<file path="src/rtl/oversample_voter_if.sv">
// Bus between the RX control FSM and the oversampling majority voter.
//   master : drives rx_in, dat_samp_en, edge_cnt, prescale; observes the vote
//   slave  : the voter; returns sampled_bit, bit_valid, noise_err, cfg_err
interface oversample_voter_if #(
  parameter int PRESC_W = 6
);
  logic               rx_in;
  logic               dat_samp_en;
  logic [PRESC_W-1:0] edge_cnt;
  logic [PRESC_W-1:0] prescale;
  logic               sampled_bit;
  logic               bit_valid;
  logic               noise_err;
  logic               cfg_err;

  modport master (
    output rx_in, dat_samp_en, edge_cnt, prescale,
    input  sampled_bit, bit_valid, noise_err, cfg_err
  );

  modport slave (
    input  rx_in, dat_samp_en, edge_cnt, prescale,
    output sampled_bit, bit_valid, noise_err, cfg_err
  );
endinterface

</file>
<file path="src/rtl/oversample_voter.sv">
// Oversampling majority voter for a UART-style receiver.
// Takes NUM_SAMP samples of the (optionally synchronised) serial line centred
// on the middle of the bit period and votes on them one edge past the last
// sample point.
// Ports:
//   clk   : clock, rising edge
//   rst   : synchronous active-high reset
//   bus   : oversample_voter_if.slave
//           in : rx_in, dat_samp_en, edge_cnt, prescale
//           out: sampled_bit, bit_valid (1-cycle strobe), noise_err, cfg_err
module oversample_voter #(
  parameter int PRESC_W  = 6,
  parameter int NUM_SAMP = 3,
  parameter int SYNC_EN  = 1
) (
  input  logic               clk,
  input  logic               rst,
  oversample_voter_if.slave  bus
);

  localparam int H     = (NUM_SAMP - 1) / 2;
  localparam int CNT_W = $clog2(NUM_SAMP + 1);
  localparam int EW    = PRESC_W + 1;

  typedef logic [EW-1:0]    ew_t;
  typedef logic [CNT_W-1:0] cnt_t;

  function automatic logic vote_bit(input cnt_t ones);
    return ones > cnt_t'(H);
  endfunction

  function automatic logic vote_noise(input cnt_t ones);
    return (ones != '0) && (ones != cnt_t'(NUM_SAMP));
  endfunction

  logic rx_s;

  // Input synchroniser stage
  if (SYNC_EN != 0) begin : g_sync
    logic sync1_q, sync2_q;
    always_ff @(posedge clk) begin
      if (rst) begin
        sync1_q <= 1'b0;
        sync2_q <= 1'b0;
      end else begin
        sync1_q <= bus.rx_in;
        sync2_q <= sync1_q;
      end
    end
    assign rx_s = sync2_q;
  end else begin : g_nosync
    assign rx_s = bus.rx_in;
  end

  logic [PRESC_W-1:0] edge_q;
  cnt_t ones_q, ones_d;
  cnt_t taken_q, taken_d;
  logic bit_q, bit_d;
  logic noise_q, noise_d;
  logic valid_q, valid_d;
  logic cfg_q, cfg_d;

  // One extra bit of headroom so centre/offset sums never wrap.
  ew_t edge_w, c_w, h_w, v_w;
  logic fresh, in_win, at_vote;

  assign edge_w  = {1'b0, bus.edge_cnt};
  assign c_w     = {1'b0, bus.prescale} >> 1;
  assign h_w     = ew_t'(H);
  assign v_w     = c_w + h_w + ew_t'(1);
  // Lower bound written as edge+H >= C to avoid subtracting below zero.
  assign in_win  = ((edge_w + h_w) >= c_w) && (edge_w <= (c_w + h_w));
  assign at_vote = (edge_w == v_w);
  // A stalled edge counter must not re-trigger a sample or vote.
  assign fresh   = (bus.edge_cnt != edge_q);
  assign cfg_d   = ({1'b0, bus.prescale} < ew_t'(NUM_SAMP + 3));

  always_comb begin
    ones_d  = ones_q;
    taken_d = taken_q;
    bit_d   = bit_q;
    noise_d = noise_q;
    valid_d = 1'b0;
    if (cfg_q || !bus.dat_samp_en || (bus.edge_cnt == '0)) begin
      ones_d  = '0;
      taken_d = '0;
    end else if (fresh && at_vote) begin
      // Vote only if every sample point of this period was captured.
      if (taken_q == cnt_t'(NUM_SAMP)) begin
        bit_d   = vote_bit(ones_q);
        noise_d = vote_noise(ones_q);
        valid_d = 1'b1;
      end
      ones_d  = '0;
      taken_d = '0;
    end else if (fresh && in_win && (taken_q != cnt_t'(NUM_SAMP))) begin
      taken_d = taken_q + cnt_t'(1);
      ones_d  = ones_q + cnt_t'(rx_s);
    end
  end

  // Accumulator / vote register stage
  always_ff @(posedge clk) begin
    if (rst) begin
      edge_q  <= '0;
      ones_q  <= '0;
      taken_q <= '0;
      bit_q   <= 1'b0;
      noise_q <= 1'b0;
      valid_q <= 1'b0;
      cfg_q   <= 1'b0;
    end else begin
      edge_q  <= bus.edge_cnt;
      ones_q  <= ones_d;
      taken_q <= taken_d;
      bit_q   <= bit_d;
      noise_q <= noise_d;
      valid_q <= valid_d;
      cfg_q   <= cfg_d;
    end
  end

  assign bus.sampled_bit = bit_q;
  assign bus.bit_valid   = valid_q;
  assign bus.noise_err   = noise_q;
  assign bus.cfg_err     = cfg_q;

endmodule

</file>
<file path="src/flat_wrapper.sv">
// flat-port wrapper written by rule: the top's interface ports become plain ports
module oversample_voter_flat 
#(
  parameter int PRESC_W  = 6,
  parameter int NUM_SAMP = 3,
  parameter int SYNC_EN  = 1
)
  (clk, rst, bus_rx_in, bus_dat_samp_en, bus_edge_cnt, bus_prescale, bus_sampled_bit, bus_bit_valid, bus_noise_err, bus_cfg_err);
  oversample_voter_if #(.PRESC_W(PRESC_W)) bus_i ();
  input  logic clk;
  input  logic rst;
  input wire logic [$bits(bus_i.rx_in)-1:0] bus_rx_in;
  input wire logic [$bits(bus_i.dat_samp_en)-1:0] bus_dat_samp_en;
  input wire logic [$bits(bus_i.edge_cnt)-1:0] bus_edge_cnt;
  input wire logic [$bits(bus_i.prescale)-1:0] bus_prescale;
  output wire logic [$bits(bus_i.sampled_bit)-1:0] bus_sampled_bit;
  output wire logic [$bits(bus_i.bit_valid)-1:0] bus_bit_valid;
  output wire logic [$bits(bus_i.noise_err)-1:0] bus_noise_err;
  output wire logic [$bits(bus_i.cfg_err)-1:0] bus_cfg_err;
  assign bus_i.rx_in = bus_rx_in;
  assign bus_i.dat_samp_en = bus_dat_samp_en;
  assign bus_i.edge_cnt = bus_edge_cnt;
  assign bus_i.prescale = bus_prescale;
  assign bus_sampled_bit = bus_i.sampled_bit;
  assign bus_bit_valid = bus_i.bit_valid;
  assign bus_noise_err = bus_i.noise_err;
  assign bus_cfg_err = bus_i.cfg_err;
  oversample_voter #(.PRESC_W(PRESC_W), .NUM_SAMP(NUM_SAMP), .SYNC_EN(SYNC_EN)) u_core (.clk(clk), .rst(rst), .bus(bus_i));
endmodule
</file>
<file path="config.mk">
export PLATFORM = asap7
export DESIGN_NAME = oversample_voter_flat
export DESIGN_NICKNAME = d
export VERILOG_FILES = /design/src/rtl/oversample_voter_if.sv /design/src/rtl/oversample_voter.sv /design/src/flat_wrapper.sv
export SDC_FILE = /design/constraint.sdc
export NUM_CORES = 1
export LEC_CHECK = 0
export BUFFER_PORTS_ARGS = -buffer_cell BUFx2_ASAP7_75t_R
export CORE_MARGIN = 1
export CORE_UTILIZATION = 50
export CORNER = BC
export CTS_CLUSTER_DIAMETER = 8
export DETAILED_ROUTE_END_ITERATION = 10
export GPL_TIMING_DRIVEN = 0
export PLACE_DENSITY = 0.76
export SYNTH_ARGS = -nofsm -noshare
export SYNTH_HDL_FRONTEND = slang
export SYNTH_SLANG_ARGS = --single-unit
</file>
<file path="constraint.sdc">
# times in ps, capacitances in fF
create_clock -name clk -period 740 [get_ports clk]
set_clock_uncertainty 5 [all_clocks]
set_input_delay 148 -clock clk [delete_from_list [all_inputs] [get_ports clk]]
set_output_delay 148 -clock clk [all_outputs]
set_load 1 [all_outputs]
</file>
==> flow_summary.yaml, run 1 <==
outcome:
  outcome: "finished, final reports clean"
global_route:
  grt_max_degree: 11
  grt_pass1_wl_um: 505
  grt_pass1_vias: 1211
  track_usage: 0.0585
  grt.overflow.total: 0
min_path:
  worstHoldPathCells: 1
  hold_class: "flip-flop to flip-flop"
  hold_start: "u_core.g_sync.sync1_q"
  whs_endpoint: "u_core.g_sync.sync2_q"
yosys:
  async_reset_ff_frac: 0
  ys.flop_type: "DFFHQNx1"
  synth_fp_nets: 167
  synth-seq-area-share: 0.249
  synth_cells: 151
  netlist_area_um2: 18.7
  synth_cell_types: 34
  synth_warnings: 1
  synth_seq_cells: 16
  avgSynthCellArea_um2: 0.124
clock_tree:
  clock_path_buffers: 2
  cts_tree: "done"
  cts_root_buffer: "BUFx2"
  cts_htree_levels: 1
  clock_latency_ps: 33
  clk_pin_slew_ps: 21
  cts.sinks: 16
  numCtsBuffers: 3
  cts_setup_buffers: 0
  cts-resized-gates: 0
  cts_hold_buf: 0
timing:
  whs_ps: 27.6
  fmax_mhz: 3100
  drv_slew: 0
  rsz0062_at_grt: "no"
  setup_viol: 0
  final.setup.tns_ps: 0
  maxSlewHeadroom: 0.859
  period_needed_ps: 322
  worst_pin_slew_ps: 45.3
  hold_viol: 0
  fin_crit_sh: 0.435
placement:
  dp.cells: 206
  gp_congestion: 0.491
  dp_hpwl_um: 243
  portBuffers: 11
power:
  power_density_nw_per_um2: 3720
  p_leak_uw: 0.0134
  irDropWorstVdd_uv: 1340
cells_and_area:
  area_growth_pct: 12.9
  stdcell_count: 210
  n_antenna_cell: 0
  final_nets: 183
  drive_gt1_frac: 0.422
routing:
  wl_m3_um: 147
  drt_wl_total_um: 295
  top_layer: "M5"
  drtPass1Iterations: 4
  drc: 0
  wl_m4_um: 22
  wl_per_cell_um: 1.40
  first_iter_violations: 23
  vias_per_cell: 6.12
  vias: 1286
  ant_nets: 0
  wl_m2_um: 110
setup_path:
  critPathCaptureType: "flip-flop"
  r2r-start: "u_core.edge_q[4]"
  worstPathArrival_ps: 342
  path_max_fanout: 10
  reg2reg_depth: 7
  path_class: "input port to flip-flop"
  r2r_slack_ps: 530
  r2r-end: "u_core.bus.noise_err"
  cp-start-kind: "input port"
  crit_required_ps: 760
die:
  ios: 20
  core_um2: 35.9
  start_util: 0.521
  num_rows: 22
  die_h_um: 8.12
  die_w_um: 8.12
  fp.dieArea_um2: 65.9
flow_run:
  cap_violations: 0
-- area by class of cell --
cell class	count	area, um2
multi-input combinational	105	12.2
buffer	9	0.875
clock buffer	4	0.335
tap	44	1.28
fill	213	14.8
inverter	21	0.933
timing repair buffer	11	0.802
sequential	16	4.67
-- Yosys cell counts, types with 2 or more instances --
library cell,number,share of area
DFFHQNx1,16,0.25
AND4x1,5,0.027
BUFx6f,2,0.016
OAI21x1,3,0.019
BUFx2,4,0.016
BUFx3,2,0.0094
NAND2x1,9,0.042
AND2x2,9,0.042
AO21x1,9,0.042
OR4x1,3,0.016
XNOR2x2,7,0.060
OA211x2,4,0.025
XOR2x2,11,0.094
INVx1,20,0.047
NAND3x1,3,0.026
AOI211x1,3,0.028
NOR2x1,5,0.023
OR3x1,5,0.023
AND3x1,8,0.037
OA21x2,8,0.044
AO211x2,2,0.025
-- metrics by stage --
| stage | instance area (um2) | worst slack [ps] | util | total power (uW) |
|---|---|---|---|---|
| floorplan | 18.7 | 397 | - | 57.1 |
| global placement | 20.8 | 378 | 0.579 | 59.9 |
| detailed placement | 20.8 | 378 | 0.579 | 60.2 |
| CTS | 21.1 | 419 | 0.588 | 78.8 |
| global route | 21.1 | 414 | 0.588 | 80.7 |
| finish | 21.1 | 418 | 0.588 | 78.5 |
-- logic make-up after synthesis --
kind of cell	count (synthesis)	synth area share
and+or+nand+nor	50	0.256
adders and majority gates	1	0.00701
buffers and inverters	30	0.0966
AOI/OAI and AO/OA	34	0.218
xor gates and xnor gates	20	0.173
DFF	16	0.249
-- where the power goes --
group          switching, uW  leakage [uW]  internal (uW)
Sequential             0.549       0.00260           33.2
Clock                   10.9      0.000217           8.74
Combinational           11.7        0.0106           13.4
-- routing by layer --
layer  vias up  global-route usage
M7           -                   0
M6           0                   0
M5           0              0.0288
M4          11              0.0162
M3          59               0.120
M2         680               0.121
M1         536                   -
-- layout by cell type, fill, tap and decap left out, drive strengths merged, types with 2 or more instances in the layout --
cell	Yosys	final
INV	21	21
AND2	9	9
NAND2	9	9
DFFHQN	16	16
AND3	8	8
NOR2	5	5
OAI21	3	3
AO211	2	2
XOR2	12	12
BUF	9	24
OA21	8	8
OR4	3	3
AND4	5	5
AOI211	3	3
AO21	9	9
NAND3	3	3
XNOR2	8	8
OA211	4	4
OR3	5	5
-- state kept, by name, indices dropped and copies added (netlist names) --
signal / count
u_core.bus.bit_valid: 1
u_core.bus.cfg_err: 1
u_core.bus.noise_err: 1
u_core.bus.sampled_bit: 1
u_core.edge_q: 6
u_core.g_sync.sync1_q: 1
u_core.g_sync.sync2_q: 1
u_core.ones_q: 2
u_core.taken_q: 2
-- worst max-delay path by stage --
stage / from / to / slack (ps)
5_1_grt: bus_edge_cnt[2] / u_core.bus.sampled_bit / 414
6_report: bus_edge_cnt[2] / u_core.bus.sampled_bit / 418
4_1_cts: bus_edge_cnt[2] / u_core.bus.sampled_bit / 419
3_3_place_gp: bus_edge_cnt[2] / u_core.bus.sampled_bit / 378
3_5_place_dp: bus_edge_cnt[2] / u_core.bus.sampled_bit / 378
2_1_floorplan: bus_prescale[4] / u_core.bus.noise_err / 397
-- worst max-delay path, cell delays in order --
cell and delay (ps):
BUFx2 13, BUFx3 20, XOR2x2 21, AND4x1 12, AND3x1 17, OR4x1 30
OR5x2 47, NAND2x1 10, OA211x2 20
Note: power is estimated with default switching activity, not from simulation.
==> inputs of run 2 (changes only) <==
--- a/config.mk
+++ b/config.mk
@@ -5,6 +5,7 @@
 export SDC_FILE = /design/constraint.sdc
 export NUM_CORES = 1
 export LEC_CHECK = 0
+export ABC_AREA = 1
 export BUFFER_PORTS_ARGS = -buffer_cell BUFx2_ASAP7_75t_R
 export CORE_MARGIN = 1
 export CORE_UTILIZATION = 50
@@ -12,7 +13,7 @@
 export CTS_CLUSTER_DIAMETER = 8
 export DETAILED_ROUTE_END_ITERATION = 10
 export GPL_TIMING_DRIVEN = 0
-export PLACE_DENSITY = 0.76
+export PLACE_DENSITY = 0.75
 export SYNTH_ARGS = -nofsm -noshare
 export SYNTH_HDL_FRONTEND = slang
 export SYNTH_SLANG_ARGS = --single-unit
==> constraint.sdc (replaced) <==
# times in ps, capacitances in fF
create_clock -name clk -period 300 [get_ports clk]
set_clock_uncertainty 5 [all_clocks]
set_input_delay 60 -clock clk [delete_from_list [all_inputs] [get_ports clk]]
set_output_delay 60 -clock clk [all_outputs]
set_load 1 [all_outputs]
==> run 2 against run 1 <==
Power rose to 3.0 times the previous value; register-to-register slack got worse by 420 ps; worst hold slack improved by 1.9 ps; core utilization fell by 2.0 points; clock power rose by 150%; global-route usage rose by 0.52 points; non-clock buffer count fell by 2; sequential power rose to 2.5 times the previous value; combinational power rose to 4.2 times the previous value; die area rose by 29%; flip-flop and latch count did not move; worst setup slack got worse by 350 ps; critical path type unchanged; largest cell class unchanged.
==> flow_summary.yaml, run 2 <==
outcome:
  outcome: "finished, final reports clean"
die:
  core_um2: 50.4
  die_h_um: 9.23
  ios: 20
  num_rows: 26
  start_util: 0.519
  fp.dieArea_um2: 85.2
  die_w_um: 9.23
clock_tree:
  cts_setup_buffers: 0
  clock_latency_ps: 32
  cts_htree_levels: 1
  cts_root_buffer: "BUFx2"
  cts_hold_buf: 0
  cts_tree: "done"
  numCtsBuffers: 3
  cts-resized-gates: 0
  clock_path_buffers: 2
  clk_pin_slew_ps: 21
  cts.sinks: 16
timing:
  drv_slew: 0
  final.setup.tns_ps: 0
  worst_slack_ps: 71.7
  fin_crit_sh: 0.761
  whs_ps: 29.4
  worst_pin_slew_ps: 46.5
  setup_viol: 0
  maxSlewHeadroom: 0.855
  period_needed_ps: 228
  hold_viol: 0
  rsz0062_at_grt: "no"
  fmax_mhz: 4380
yosys:
  netlist.area_leader.share: 0.178
  synth_area_leaders: "DFFHQNx1, OAI21x1, XOR2x2"
  synth_xor_xnor_area_share: 0.105
  synth_seq_cells: 16
  synth_cells: 223
  synth-seq-area-share: 0.178
  synth-adder-area-share: 0.00502
  synth_compound_area_frac: 0.227
  synth_cell_types: 28
  synth_common_cells: "INVx1, OAI21x1, NOR2x1"
  avgSynthCellArea_um2: 0.117
  synth-simple-area-share: 0.368
  async_reset_ff_frac: 0
  synth_comb_area_leader: "simple AND/OR/NAND/NOR gates"
  synth_warnings: 1
  netlist_area_um2: 26.2
  ys.flop_type: "DFFHQNx1"
  synth.most_common_cell: "INVx1"
  synth_fp_nets: 239
  synth_top_area_cell: "DFFHQNx1"
power:
  p_sw_frac: 0.383
  p_switching_uw: 91.2
  internal_power_uw: 147
  power_uw: 238
  irDropWorstVdd_uv: 1860
  p_clk_frac: 0.202
  power_density_nw_per_um2: 8310
  power.share.sequential: 0.358
  combPwrFrac: 0.440
  p_leak_uw: 0.0175
cells_and_area:
  n_antenna_cell: 0
  stdcell_count: 288
  final_common_cell: "INVx1"
  largest_reg_flops: 6
  final_nets: 253
  final_cell_mix: "INVx1, OAI21x1, NOR2x1, NAND2x1, AOI21x1"
  drive_gt1_frac: 0.309
  area_growth_pct: 9.59
  regMostFlops: "u_core.edge_q"
  top_regs: "u_core.edge_q: 6 flops, u_core.ones_q: 2 flops, u_core.taken_q: 2 flops"
setup_path:
  cp_slowest_cell: "OAI21x1"
  crit_required_ps: 320
  r2r-end: "u_core.ones_q[0]"
  path_max_fanout: 5
  crit_chain: "BUFx2 -> AND2x4 -> INVx1 -> NOR2x1 -> OAI21x1 -> AOI21x1 -> NOR2x1 -> INVx1 -> AOI21x1 -> OAI21x1 -> NOR2x2"
  cp-start-kind: "input port"
  cp_top_family: "compound AO/OA/AOI/OAI gates"
  worstPathArrival_ps: 248
  r2r_slack_ps: 108
  cp_num_buf_inv: 3
  path_class: "input port to flip-flop"
  critPathCaptureType: "flip-flop"
  r2r-start: "u_core.edge_q[0]"
  max_stage_delay_ps: 24
  reg2reg_depth: 9
global_route:
  track_usage: 0.0638
  grt_pass1_vias: 1619
  m2_usage: 0.143
  gr-usage-m4: 0.0200
  gr-usage-m3: 0.134
  top_usage_layer: "M2"
  grt_max_degree: 11
  grt.overflow.total: 0
  grt_pass1_wl_um: 709
routing:
  drtPass1Iterations: 2
  drc: 0
  first_iter_violations: 23
  vias: 1630
  drt_wl_total_um: 404
  ant_nets: 0
  wl_per_cell_um: 1.40
  vias_per_cell: 5.66
placement:
  portBuffers: 9
  dp_hpwl_um: 360
  gp_congestion: 0.495
  dp.cells: 284
  place_ws_ps: 32.1
min_path:
  whs_endpoint: "u_core.g_sync.sync2_q"
  hold_start: "u_core.g_sync.sync1_q"
  worstHoldPathCells: 1
  hold_class: "flip-flop to flip-flop"
flow_run:
  cap_violations: 0
run 2: power groups by stage:
stage / registers (uW) / clock network (uW) / logic (uW)
after detailed placement: 88.5 / 0 / 105
after CTS: 85.4 / 48.5 / 105
after global routing: 85.5 / 51.2 / 109
after floorplan: 88.2 / 0 / 95.5
after global placement: 88.4 / 0 / 104
final: 85.4 / 48.1 / 105
run 2: per-layer routing:
metal | up-vias | wire length [um]
M7 | - | 0
M6 | 0 | 0
M5 | 0 | 6
M4 | 6 | 22
M3 | 43 | 210
M2 | 867 | 165
M1 | 714 | -
run 2: worst register-to-register path, stage delays in order (launching register included):
cell      delay, ps
DFFHQNx1         40
XOR2x2           28
NAND3x1          12
NOR2x1           12
NOR3x1           14
NAND2x2          14
NOR2x2           10
AOI21x1          23
OAI21x1          18
NOR2x2            8
run 2: through the flow:
step / area, um2 / util
finish: 28.7 / 0.569
global route: 28.7 / 0.569
CTS: 28.7 / 0.569
detailed placement: 28.3 / 0.562
global placement: 28.3 / 0.562
floorplan: 26.2 / -
run 2: kinds of logic (layout without fill, tap and decap cells):
logic type / after synthesis / in the layout
AO/OA/AOI/OAI: 52 / 52
XOR/XNOR: 17 / 17
adder cells (fa/ha/maj): 1 / 1
buffers and inverters: 50 / 63
flip-flops: 16 / 16
AND/OR/NAND/NOR: 87 / 87
run 2: worst max path at each step:
stage	from	endpoint	slack, ps	cells past startpoint
after floorplan	bus_edge_cnt[0]	u_core.ones_q[0]	56	11
after global placement	bus_prescale[4]	u_core.taken_q[1]	33	11
after detailed placement	bus_prescale[4]	u_core.taken_q[1]	32	11
after CTS	bus_prescale[4]	u_core.taken_q[1]	72	11
after global routing	bus_prescale[4]	u_core.taken_q[1]	65	11
final	bus_prescale[4]	u_core.taken_q[1]	72	11
run 2: layout make-up:
class / count / area (um2)
repair buffers: 9 / 0.656
fillers: 306 / 21.8
clock buffers: 4 / 0.335
well taps: 52 / 1.52
inverters: 41 / 1.88
multi-input cells: 157 / 18.4
plain buffers: 9 / 1.17
flip-flops and latches: 16 / 4.67
==> inputs of run 3 (changes only) <==
--- a/config.mk
+++ b/config.mk
@@ -5,7 +5,7 @@
 export SDC_FILE = /design/constraint.sdc
 export NUM_CORES = 1
 export LEC_CHECK = 0
-export ABC_AREA = 1
+export ABC_AREA = 0
 export BUFFER_PORTS_ARGS = -buffer_cell BUFx2_ASAP7_75t_R
 export CORE_MARGIN = 1
 export CORE_UTILIZATION = 50
@@ -13,7 +13,7 @@
 export CTS_CLUSTER_DIAMETER = 8
 export DETAILED_ROUTE_END_ITERATION = 10
 export GPL_TIMING_DRIVEN = 0
-export PLACE_DENSITY = 0.75
+export PLACE_DENSITY = 0.76
 export SYNTH_ARGS = -nofsm -noshare
 export SYNTH_HDL_FRONTEND = slang
 export SYNTH_SLANG_ARGS = --single-unit
==> constraint.sdc (replaced) <==
# times in ps, capacitances in fF
create_clock -name clk -period 222 [get_ports clk]
set_clock_uncertainty 5 [all_clocks]
set_input_delay 44.4 -clock clk [delete_from_list [all_inputs] [get_ports clk]]
set_output_delay 44.4 -clock clk [all_outputs]
set_load 1 [all_outputs]
==> run 3 against run 2 <==
Global-route usage shrank 0.71 points; sequential power grew 32%; clock-buffer cell count stayed put; register-to-register slack lost 98 ps; flip-flop and latch count stayed put; sequential share of layout area up 5.3 points; cell count is 27% lower; critical path type unchanged; largest power group is now sequential cells.
==> flow_summary.yaml, run 3 (synthesis results as in run 1) <==
cells_and_area:
  area_growth_pct: 15.5
  n_antenna_cell: 0
  largest_reg_flops: 6
  stdcell_count: 210
  drive_gt1_frac: 0.422
  multi_input_area_um2: 12.3
  regMostFlops: "u_core.edge_q"
  top_regs: "u_core.edge_q: 6 flops, u_core.ones_q: 2 flops, u_core.taken_q: 2 flops"
  fillers: 215
  final_common_cell: "INVx1"
  register_area_um2: 4.67
  final_cell_mix: "INVx1, DFFHQNx1, BUFx2, XOR2x2"
  final_nets: 183
die:
  die_w_um: 8.12
  num_rows: 22
  start_util: 0.521
  fp.dieArea_um2: 65.9
  core_um2: 35.9
  die_h_um: 8.12
  ios: 20
timing:
  worst_slack_ps: 1.45
  drv_slew: 0
  maxSlewHeadroom: 0.859
  fmax_mhz: 4530
  fin_crit_sh: 0.993
  hold_viol: 0
  final.setup.tns_ps: 0
  setup_viol: 0
  rsz0062_at_grt: "no"
  worst_pin_slew_ps: 45.2
  period_needed_ps: 221
global_route:
  grt_pass1_vias: 1261
  track_usage: 0.0567
  grt.overflow.total: 0
  grt_pass1_wl_um: 495
  grt_max_degree: 11
clock_tree:
  cts_setup_buffers: 0
  clock_latency_ps: 32
  cts_tree: "done"
  clock_path_buffers: 2
  numCtsBuffers: 3
  cts-resized-gates: 0
  clk_pin_slew_ps: 21
  cts_hold_buf: 0
  cts.sinks: 16
  cts_htree_levels: 1
  cts_root_buffer: "BUFx2"
min_path:
  hold_class: "input port to flip-flop"
setup_path:
  cp-start-kind: "input port"
  max_stage_delay_ps: 46
  cp_num_buf_inv: 2
  path_class: "input port to flip-flop"
  crit_required_ps: 242
  crit_chain: "BUFx2 -> BUFx3 -> XOR2x2 -> AND4x1 -> AND3x1 -> OR4x1 -> OR5x2 -> NAND2x1 -> OA211x2"
  path_max_fanout: 10
  cp_top_family: "simple AND/OR/NAND/NOR gates"
  cp_slowest_cell: "OR5x2"
  critPathCaptureType: "flip-flop"
  worstPathArrival_ps: 241
placement:
  portBuffers: 11
  dp.cells: 206
  gp_congestion: 0.477
  place_ws_ps: -37.2
  dp_hpwl_um: 245
routing:
  wl_m3_um: 148
  ant_nets: 0
  vias_per_cell: 6.10
  wl_m4_um: 21
  wl_m2_um: 108
  wl_per_cell_um: 1.39
  drc: 0
  drt_wl_total_um: 291
  vias: 1282
  first_iter_violations: 15
  drtPass1Iterations: 4
power:
  p_leak_uw: 0.0140
  power_density_nw_per_um2: 12300
  irDropWorstVdd_uv: 4330
flow_run:
  cap_violations: 0
outcome:
  outcome: "finished, final reports clean"
[run 3: routing by layer]
metal  vias up  track usage  share of wire
M1         536            -              -
M2         679        0.111           0.37
M3          58        0.121           0.51
M4           9       0.0250          0.072
M5           0       0.0190          0.045
M6           0            0              0
M7           -            0              0
[run 3: area by class of cell]
| type | count | area share |
|---|---|---|
| multi-input combinational | 105 | 0.569 |
| tap | 44 | 0.0594 |
| clock buffer | 4 | 0.0155 |
| timing repair buffer | 11 | 0.0371 |
| buffer | 9 | 0.0601 |
| sequential | 16 | 0.216 |
| inverter | 21 | 0.0432 |
[run 3: report_power, final]
| part | leakage [uW] | total [uW] | internal [uW] | switching, uW |
|---|---|---|---|---|
| sequential | 0.00260 | 113 | 111 | 1.85 |
| combinational | 0.0112 | 87.5 | 48.0 | 39.5 |
| clock | 0.000217 | 65.4 | 29.1 | 36.3 |
[run 3: path summary, 6_finish.rpt]
path                    startpoint                      to  slack, ps  cells past startpoint
min reg2reg  u_core.g_sync.sync1_q   u_core.g_sync.sync2_q         29                      1
max                bus_edge_cnt[2]  u_core.bus.sampled_bit          1                      9
min                            rst   u_core.g_sync.sync2_q         15                      2
max reg2reg       u_core.edge_q[4]  u_core.bus.sampled_bit          9                      7
[run 3: stage by stage]
stage | hold slack [ps] | cell area [um2] | power, uW | utilization
CTS | 15.0 | 21.6 | 266 | 0.601
finish | 15.0 | 21.6 | 266 | 0.601
detailed placement | 28.6 | 21.3 | 204 | 0.592
global placement | 28.6 | 21.3 | 203 | 0.592
floorplan | 27.4 | 19.2 | 194 | -
global route | 14.3 | 21.6 | 272 | 0.601
